`src/rtl/mem_arbiter.sv`:
```
// Two-requester memory arbiter: round-robin access to one RAM port plus a memory-mapped LED register.
// Optional MEM_ARB_LOCK_EN adds lock0/lock1 ports and an ownership FSM (IDLE/OWN0/OWN1).
module mem_arbiter #(
    parameter int unsigned ADDR_W = 16,
    parameter int unsigned DATA_W = 16
) (
    input  logic              i_clock,
    input  logic              i_reset,
    input  logic              i_req0,
    input  logic              i_req1,
    input  logic              i_we0,
    input  logic              i_we1,
    input  logic [ADDR_W-1:0] i_addr0,
    input  logic [ADDR_W-1:0] i_addr1,
    input  logic [DATA_W-1:0] i_wdata0,
    input  logic [DATA_W-1:0] i_wdata1,
`ifdef MEM_ARB_LOCK_EN
    input  logic              i_lock0,
    input  logic              i_lock1,
`endif
    output logic              o_gnt0,
    output logic              o_gnt1,
    output logic              o_rvalid0,
    output logic              o_rvalid1,
    output logic [DATA_W-1:0] o_rdata,
    output logic [ADDR_W-1:0] o_mem_addr,
    output logic [DATA_W-1:0] o_mem_data,
    output logic              o_mem_wren,
    input  logic [DATA_W-1:0] i_mem_q,
    output logic [DATA_W-1:0] o_led
);

    localparam logic [3:0] REGION_RAM = 4'h0;
    localparam logic [3:0] REGION_LED = 4'h1;

    logic              r_last;
    logic              r_rvalid0;
    logic              r_rvalid1;
    logic              r_rd_is_ram;
    logic [DATA_W-1:0] r_rd_reg;
    logic [DATA_W-1:0] r_led;

    logic              w_rr_gnt0;
    logic              w_rr_gnt1;
    logic              w_gnt0;
    logic              w_gnt1;
    logic              w_any_gnt;
    logic              w_we;
    logic [ADDR_W-1:0] w_addr;
    logic [DATA_W-1:0] w_wdata;
    logic [3:0]        w_region;
    logic              w_ram_sel;
    logic              w_led_sel;
    logic              w_rd_gnt;

    // Round-robin: on contention the requester that did not win last time goes first.
    assign w_rr_gnt0 = i_req0 & (~i_req1 | r_last);
    assign w_rr_gnt1 = i_req1 & (~i_req0 | ~r_last);

`ifdef MEM_ARB_LOCK_EN
    typedef enum logic [1:0] {
        ST_IDLE = 2'd0,
        ST_OWN0 = 2'd1,
        ST_OWN1 = 2'd2
    } lock_state_t;

    lock_state_t r_state;
    lock_state_t w_state_next;

    always_ff @(negedge i_clock) begin
        if (i_reset) begin
            r_state <= ST_IDLE;
        end else begin
            r_state <= w_state_next;
        end
    end

    // While a requester owns the port, the other one is held off.
    always_comb begin
        w_state_next = r_state;
        w_gnt0       = w_rr_gnt0;
        w_gnt1       = w_rr_gnt1;
        case (r_state)
            ST_IDLE: begin
                if (w_rr_gnt0 && i_lock0) begin
                    w_state_next = ST_OWN0;
                end else if (w_rr_gnt1 && i_lock1) begin
                    w_state_next = ST_OWN1;
                end
            end
            ST_OWN0: begin
                w_gnt0 = i_req0;
                w_gnt1 = 1'b0;
                if (!i_lock0) begin
                    w_state_next = ST_IDLE;
                end
            end
            ST_OWN1: begin
                w_gnt0 = 1'b0;
                w_gnt1 = i_req1;
                if (!i_lock1) begin
                    w_state_next = ST_IDLE;
                end
            end
            default: begin
                w_state_next = ST_IDLE;
            end
        endcase
    end
`else
    assign w_gnt0 = w_rr_gnt0;
    assign w_gnt1 = w_rr_gnt1;
`endif

    // Mux the granted requester onto the shared access path.
    assign w_any_gnt = w_gnt0 | w_gnt1;
    assign w_we      = w_gnt1 ? i_we1    : i_we0;
    assign w_addr    = w_gnt1 ? i_addr1  : i_addr0;
    assign w_wdata   = w_gnt1 ? i_wdata1 : i_wdata0;
    assign w_region  = w_addr[15:12];
    assign w_ram_sel = (w_region == REGION_RAM);
    assign w_led_sel = (w_region == REGION_LED);
    assign w_rd_gnt  = w_any_gnt & ~w_we;

    assign o_gnt0     = w_gnt0;
    assign o_gnt1     = w_gnt1;
    assign o_mem_addr = w_any_gnt ? w_addr  : '0;
    assign o_mem_data = w_any_gnt ? w_wdata : '0;
    assign o_mem_wren = w_any_gnt & w_we & w_ram_sel & ~i_reset;

    always_ff @(negedge i_clock) begin
        if (i_reset) begin
            r_last    <= 1'b1;
            r_led     <= '0;
            r_rvalid0 <= 1'b0;
            r_rvalid1 <= 1'b0;
        end else begin
            if (w_gnt0) begin
                r_last <= 1'b0;
            end else if (w_gnt1) begin
                r_last <= 1'b1;
            end
            if (w_any_gnt && w_we && w_led_sel) begin
                r_led <= w_wdata;
            end
            r_rvalid0 <= w_gnt0 & ~i_we0;
            r_rvalid1 <= w_gnt1 & ~i_we1;
        end
    end

    // Read-return source: RAM data arrives next cycle; LED/unmapped values are captured at grant.
    always_ff @(negedge i_clock) begin
        if (w_rd_gnt) begin
            r_rd_is_ram <= w_ram_sel;
            r_rd_reg    <= w_led_sel ? r_led : '0;
        end
    end

    assign o_rdata   = r_rd_is_ram ? i_mem_q : r_rd_reg;
    assign o_rvalid0 = r_rvalid0;
    assign o_rvalid1 = r_rvalid1;
    assign o_led     = r_led;

endmodule

```
`config.mk`:
```
export PLATFORM = ihp-sg13g2
export DESIGN_NAME = mem_arbiter
export DESIGN_NICKNAME = d
export VERILOG_FILES = /design/src/rtl/mem_arbiter.sv
export SDC_FILE = /design/constraint.sdc
export NUM_CORES = 1
export LEC_CHECK = 0
export BUFFER_PORTS_ARGS = -buffer_cell sg13g2_buf_2
export CAP_MARGIN = 15
export CORE_AREA = 20 20 119 122
export CTS_BUF_LIST = sg13g2_buf_4 sg13g2_buf_8
export DETAILED_ROUTE_END_ITERATION = 12
export DIE_AREA = 0 0 139 142
export HOLD_SLACK_MARGIN = 0.05
export PLACE_DENSITY_LB_ADDON = 0.3
export RECOVER_POWER = 50
export REMOVE_ABC_BUFFERS = 1
export SLEW_MARGIN = 40
export SYNTH_ARGS = -nofsm -noshare
export SYNTH_HDL_FRONTEND = slang
export SYNTH_SLANG_ARGS = --single-unit
export TNS_END_PERCENT = 1
```
`constraint.sdc`:
```
create_clock -name i_clock -period 2.78 [get_ports i_clock]
set_input_delay 0.417 -clock i_clock [delete_from_list [all_inputs] [get_ports i_clock]]
set_output_delay 0.417 -clock i_clock [all_outputs]
set_load 0.01 [all_outputs]
```
# == After elaboration in Yosys (flattened, before gate mapping) ==
# Index checks and enable logic that the tools add are counted.
# totals
mem_count,0
rom_bits,0
latch_bits,0
ram_bits,0
register_bits,36
# op_classes
eq_ne,1
bitwise_logic,18
reduce_logical,4
n_mul,0
n_mux,8
div_mod_pow,0
magnitude_cmp,0
n_addsub,0
shifts,0
# ops
op,n
$mux W16,5
$and A1 B1 Y1,8
$not A1 Y1,7
$eq A4 B1 Y1 const B,1
$logic_not A4 Y1,1
$mux W1,3
$or A1 B1 Y1,3
$logic_and A1 B1 Y1,2
$reduce_bool A2 Y1,1

# == Longest topological paths before layout ==
# Gate-level depths: netlist of the first run.
# logic_depth
ltp_word,7
depth_mapped,8
ltp_nobuf,6

==> flow_summary.yaml, run 1 <==
cells_and_area:
  fin_area_sq_um: 6510
  utilization_pct: 67.3
  area_delta_synth_final_pct: 53.1
  diodes: 0
  seq_area_sq_um: 1770
  multi_input_area_sq_um: 2160
  instances_no_fill: 509
  final_nets: 593
  final_layout_size_suffix_gt1_share_pct: 33.6
  fillers: 519
clock_tree:
  h-tree-depth: 3
  cts_tree: "built"
  cts.sinks: 36
  cts_inserted_buffers: 9
  clkTransAtPathRegs_ns: 0.03
  hold_buffers: 0
  cts_buffer_depth: 2
  clock_latency_ns: 0.22
  root_buffer: "buf_4"
min_path:
  min_path_cells: 1
  min-delay-start: "o_led[13]$_SDFFE_NP0P_"
  hold-path-endpoint: "r_rd_reg[13]$_SDFFCE_NN0P_"
  min_path_type: "reg2reg"
floorplanning:
  coreArea_sq_um: 9670
  taps: 0
  die_area_sq_um: 19700
  die_x_um: 139
  rows: 26
  initial_core_util_pct: 43.9
  ios: 155
  fp.dieH_um: 142
run:
  drv_cap: 0
synthesis:
  ys_ff_latch: 36
  yosys_most_used_dff: "dfrbpq_1"
  syn_area_sq_um: 4250
  syn_inst: 253
  ys_types: 27
  yosysWarnings: 1
  syn_area_per_cell_sq_um: 16.8
  yosysSeqAreaShare_pct: 41.5
global_route:
  grt_max_degree: 9
  grt_pass1_vias: 2578
  grtUsagemetal2_pct: 19.8
  antenna_found_initial: 0
  gr-total-overflow: 0
  grt_pass1_wl_um: 17900
  gr-usage-all-layers_pct: 8.43
  use_metal4_pct: 0.145
  metal3_usage_pct: 14.5
  busiest_layer: "Metal2"
pwr:
  vdd_drop_max_mv: 1.83
  power_density_nw_per_um2: 208
  leakage_nw: 238
sta:
  final-hold-violation-count: 0
  finalSetupViolCount: 45
  hold_ws_ns: 0.319
  drv_fanout: 0
  rsz0062_at_grt: "true"
  slew_violations: 0
  tightestPinTransition_ns: 0.215
  worst_clock_skew_ns: 0.0105
  slew_headroom_pct: 91.4
  timing.final.ws_setup_ns: -0.0638
critical_path:
  r2r_cells: 11
  cp-start-kind: "flop"
  critPathArrivalTime_ns: 2.43
  r2r-end: "r_rd_reg[1]$_SDFFCE_NN0P_"
  path_max_fanout: 8
  reg2reg_slack_ns: 1.46
  critical_path_required_ns: 2.36
  r2r_start: "r_last$_SDFFE_NP1P_"
  endpoint_kind: "output pin"
  path_class: "reg2out"
place:
  gp_congestion: 0.639
  dpl_cell_area_sq_um: 5950
  dp_hpwl_um: 10100
  place_inst: 451
  portBuffers: 154
detailed_routing:
  drtIter0Drc: 100
  dr.pass1.iters: 4
  totalWireLength_um: 12300
  drtAntennaViolNets: 0
  vias: 2435
  drcViolationCount: 0
  routed_via_density: 4.78
  wl_per_cell_um: 24.2
status:
  violations: "negative setup slack"
  run_status: "complete, but fails checks"
-- cells by family (layout without fill, tap and decap cells) --
group / count (synthesis) / in the layout / synth area share (%)
other cells: 1 / 36 / 0.171
flops: 36 / 36 / 41.5
mux: 48 / 48 / 20.5
simple gates: 94 / 94 / 20.0
buf+inv: 36 / 257 / 7.77
compound gates: 38 / 38 / 10.1
-- synth_stat cells, drive strengths merged, types with 2 or more instances --
cell type	n	share of area, %
mux2	48	20
dfrbpq	36	42
and2	35	7.5
nor2b	33	7.0
buf	19	5.5
inv	17	2.3
a21o	16	4.8
a22oi	14	3.6
nand2	11	2.0
a21oi	6	1.3
nor3	4	0.85
nand2b	3	0.77
nor2	3	0.51
o21ai	2	0.43
-- worst max path at each step --
stage	from	cells past startpoint	slack, ns	endpoint
floorplan	i_req0	6	-0.21	o_led[0]$_SDFFE_NP0P_
global placement	i_addr1[14]	7	0.005	o_led[5]$_SDFFE_NP0P_
detailed placement	i_addr0[14]	7	-0.04	o_led[5]$_SDFFE_NP0P_
CTS	r_last$_SDFFE_NP1P_	7	-0.06	o_mem_data[15]
global route	r_last$_SDFFE_NP1P_	7	-0.13	o_mem_data[15]
finish	r_last$_SDFFE_NP1P_	7	-0.06	o_mem_data[15]
-- cell usage in the layout, fill, tap and decap left out --
master,netlist,routed
a21o_1,16,16
a21oi_1,6,6
a22oi_1,14,14
and2_1,35,33
and2_2,0,2
and3_1,1,1
buf_1,9,38
buf_16,1,1
buf_2,5,140
buf_4,2,11
buf_8,2,11
dfrbpq_1,36,35
dfrbpq_2,0,1
inv_1,16,55
inv_4,1,1
mux2_1,48,48
nand2_1,9,9
nand2_2,2,2
nand2b_1,2,2
nand2b_2,1,1
nand3_1,1,1
nand3b_1,1,1
nand4_1,1,1
nor2_1,3,3
nor2b_1,33,33
nor3_1,4,3
nor3_2,0,1
o21ai_1,2,2
or2_1,1,1
tiehi,1,36
-- per-stage QoR --
stage | setup TNS, ns | setup WS, ns | power, mW
after floorplan | -3.36 | -0.210 | 0.899
after global placement | 0 | 0.00527 | 1.04
after detailed placement | -0.379 | -0.0433 | 1.04
after CTS | -1.21 | -0.0627 | 1.36
after global routing | -4.19 | -0.133 | 1.42
final | -0.955 | -0.0638 | 1.35
-- worst max-delay path: stages, from the launching register on --
cell	delay, ns
dfrbpq_2	0.19
nand2_2	0.04
nand2_2	0.08
inv_4	0.06
buf_8	0.09
mux2_1	0.18
and2_1	0.09
buf_2	0.08
-- routing by layer --
| metal | vias to the layer above | routed length [um] | share of wire (%) |
|---|---|---|---|
| Metal5 | - | 10 | 0.081 |
| Metal4 | 3 | 279 | 2.3 |
| Metal3 | 52 | 6030 | 49 |
| Metal2 | 1037 | 5970 | 49 |
| Metal1 | 1343 | - | - |
-- layout make-up --
type	count	area share (%)
repair buffers	192	28.9
inverters	16	1.42
tie cells	36	4.02
clock buffers	9	2.01
clock inverters	40	3.35
multi-input cells	180	33.2
flip-flops and latches	36	27.1
-- report_power, final --
group,internal (mW),switching (mW)
registers,0.711,0.00637
logic,0.161,0.117
clock network,0.163,0.194
-- timing repair --
item / CTS / global route
setup buffers: 10 / 1
setup endpoints to repair: 30 / 62
pin swaps: 5 / 7
gates resized for setup: 21 / 8
Power figures use the tool's default switching activity.
==> run 2: changes to the inputs <==
RECOVER_POWER = 25   (was 50)
==> run 2 against run 1 <==
Net effect:
- the flow still finishes with violations (negative setup slack)
- clock-buffer cell count unchanged
- highest routed layer is now Metal4
- critical path depth unchanged
- largest cell class unchanged
- sequential share of layout area down 0.078 points
- core utilization up 0.26 points
==> flow_summary.yaml, run 2 (same netlist as run 1, synthesis figures left out) <==
pwr:
  switchingPower_mw: 0.318
  p_clk_share_pct: 26.4
  intPower_mw: 1.04
  power_density_nw_per_um2: 208
  leakage_nw: 238
  swShare_pct: 23.5
  p_comb_share_pct: 20.6
  vdd_drop_max_mv: 2.30
  p_seq_share_pct: 52.9
  p_total_mw: 1.36
cells_and_area:
  final_cell_mix: "buf_2 (149), inv_1 (55), mux2_1 (48)"
  final_common_cell: "buf_2"
  area_delta_synth_final_pct: 53.7
  fillers: 512
  diodes: 0
  fin_area_sq_um: 6530
  final_layout_size_suffix_gt1_share_pct: 35.8
  final_nets: 593
critical_path:
  r2r-end: "r_rd_reg[1]$_SDFFCE_NN0P_"
  r2r_cells: 11
  reg2reg_slack_ns: 1.46
  path_class: "reg2out"
  critPathArrivalTime_ns: 2.42
  crit_path_top_delay_cell: "dfrbpq_2"
  cp_num_buf_inv: 3
  critical_path_required_ns: 2.36
  crit_family: "buffers and inverters"
  startpoint: "r_last$_SDFFE_NP1P_"
  crit_cells: 7
  r2r_start: "r_last$_SDFFE_NP1P_"
  crit_top_cell: "nand2_2"
  max_stage_delay_ns: 0.19
  critPathCapture: "o_mem_data[15]"
  path_cells: "nand2_2 > nand2_2 > inv_4 > buf_8 > mux2_1 > and2_1 > buf_2"
  path_max_fanout: 8
  endpoint_kind: "output pin"
  cp-start-kind: "flop"
clock_tree:
  cts_buffer_depth: 2
  cts_tree: "built"
  clock_latency_ns: 0.22
  cts_inserted_buffers: 9
  cts.sinks: 36
  hold_buffers: 0
  clkTransAtPathRegs_ns: 0.03
  h-tree-depth: 3
  root_buffer: "buf_4"
sta:
  timing.final.ws_setup_ns: -0.0615
  drv_fanout: 0
  hold_ws_ns: 0.319
  worst_clock_skew_ns: 0.0102
  slew_headroom_pct: 93.0
  slew_violations: 0
  final-hold-violation-count: 0
  finalSetupTns_ns: -0.987
  finalSetupViolCount: 40
  tightestPinTransition_ns: 0.175
  rsz0062_at_grt: "true"
global_route:
  antenna_found_initial: 0
  gr-total-overflow: 0
  grt_pass1_wl_um: 17900
  grt_max_degree: 9
  grt_pass1_vias: 2578
  gr-usage-all-layers_pct: 8.43
detailed_routing:
  routed_via_density: 4.78
  wl_per_cell_um: 24.2
  totalWireLength_um: 12300
  drtIter0Drc: 111
  dr.pass1.iters: 5
  vias: 2432
  drcViolationCount: 0
  drtAntennaViolNets: 0
run:
  drv_cap: 0
floorplanning:
  rows: 26
  initial_core_util_pct: 43.9
  coreArea_sq_um: 9670
  die_x_um: 139
  die_area_sq_um: 19700
  taps: 0
  fp.dieH_um: 142
  ios: 155
place:
  gp_congestion: 0.639
  dp_hpwl_um: 10100
  dpl_cell_area_sq_um: 5950
  portBuffers: 154
status:
  violations: "negative setup slack"
  run_status: "complete, but fails checks"
min_path:
  min_path_type: "reg2reg"
  min-delay-start: "o_led[13]$_SDFFE_NP0P_"
run 2: changes by cell type in the layout (fill, tap and decap cells not counted):
| cell | change |
|---|---|
| dfrbpq_2 | +1 |
| buf_1 | -10 |
| buf_2 | +9 |
| buf_4 | +1 |
| dfrbpq_1 | -1 |
run 2: repair_timing:
item	CTS	global route
setup buffers	10	1
setup endpoints to repair	30	62
resized for setup	21	8
pin swaps	5	7
run 2: area by class of cell:
cell class / instances / area [sq um] / share of cell area, %
clock buffer: 9 / 131 / 2.00
multi-input combinational: 180 / 2160 / 33.1
clock inverter: 40 / 218 / 3.33
sequential: 36 / 1770 / 27.1
timing repair buffer: 192 / 1900 / 29.1
tie: 36 / 261 / 4.00
inverter: 16 / 92.5 / 1.42
run 2: power groups by stage:
stage          Combinational [mW]  Sequential, mW  Clock, mW
2_1_floorplan               0.117           0.725     0.0567
3_3_place_gp                0.256           0.723     0.0567
3_5_place_dp                0.260           0.723     0.0567
4_1_cts                     0.278           0.717      0.360
5_1_grt                     0.302           0.718      0.400
6_report                    0.279           0.718      0.358
run 2: stage by stage:
step | utilization [%] | setup WS (ns) | cells
4_1_cts | 67.3 | -0.0627 | 509
5_1_grt | 67.5 | -0.133 | 509
6_report | 67.5 | -0.0615 | 509
3_3_place_gp | 61.6 | 0.00527 | 451
3_5_place_dp | 61.6 | -0.0433 | 451
2_1_floorplan | - | -0.210 | 269
run 2: layer usage:
metal,GRT usage [%],vias up,wire (um)
Metal1,-,1345,-
Metal2,19.8,1042,6030
Metal3,14.5,45,6040
Metal4,0.145,0,236
Metal5,0,-,0
run 2: how the worst min path moves through the flow:
stage | cells after the start | slack (ns) | endpoint
6_report | 1 | 0.32 | r_rd_reg[13]$_SDFFCE_NN0P_
5_1_grt | 1 | 0.33 | r_rd_reg[14]$_SDFFCE_NN0P_
4_1_cts | 1 | 0.32 | r_rd_reg[14]$_SDFFCE_NN0P_
3_5_place_dp | 1 | 0.31 | r_rd_reg[14]$_SDFFCE_NN0P_
3_3_place_gp | 1 | 0.31 | r_rd_reg[13]$_SDFFCE_NN0P_
2_1_floorplan | 2 | 0.32 | r_last$_SDFFE_NP1P_
run 2: worst register-to-register path: stages, from the launching register on:
cell and delay (ns):
dfrbpq_2 0.19, nand2_2 0.04, nand2_2 0.08, buf_2 0.09, buf_1 0.06, buf_1 0.06
buf_2 0.07, buf_1 0.07, o21ai_1 0.14, and2_2 0.19, buf_8 0.10, a21o_1 0.11
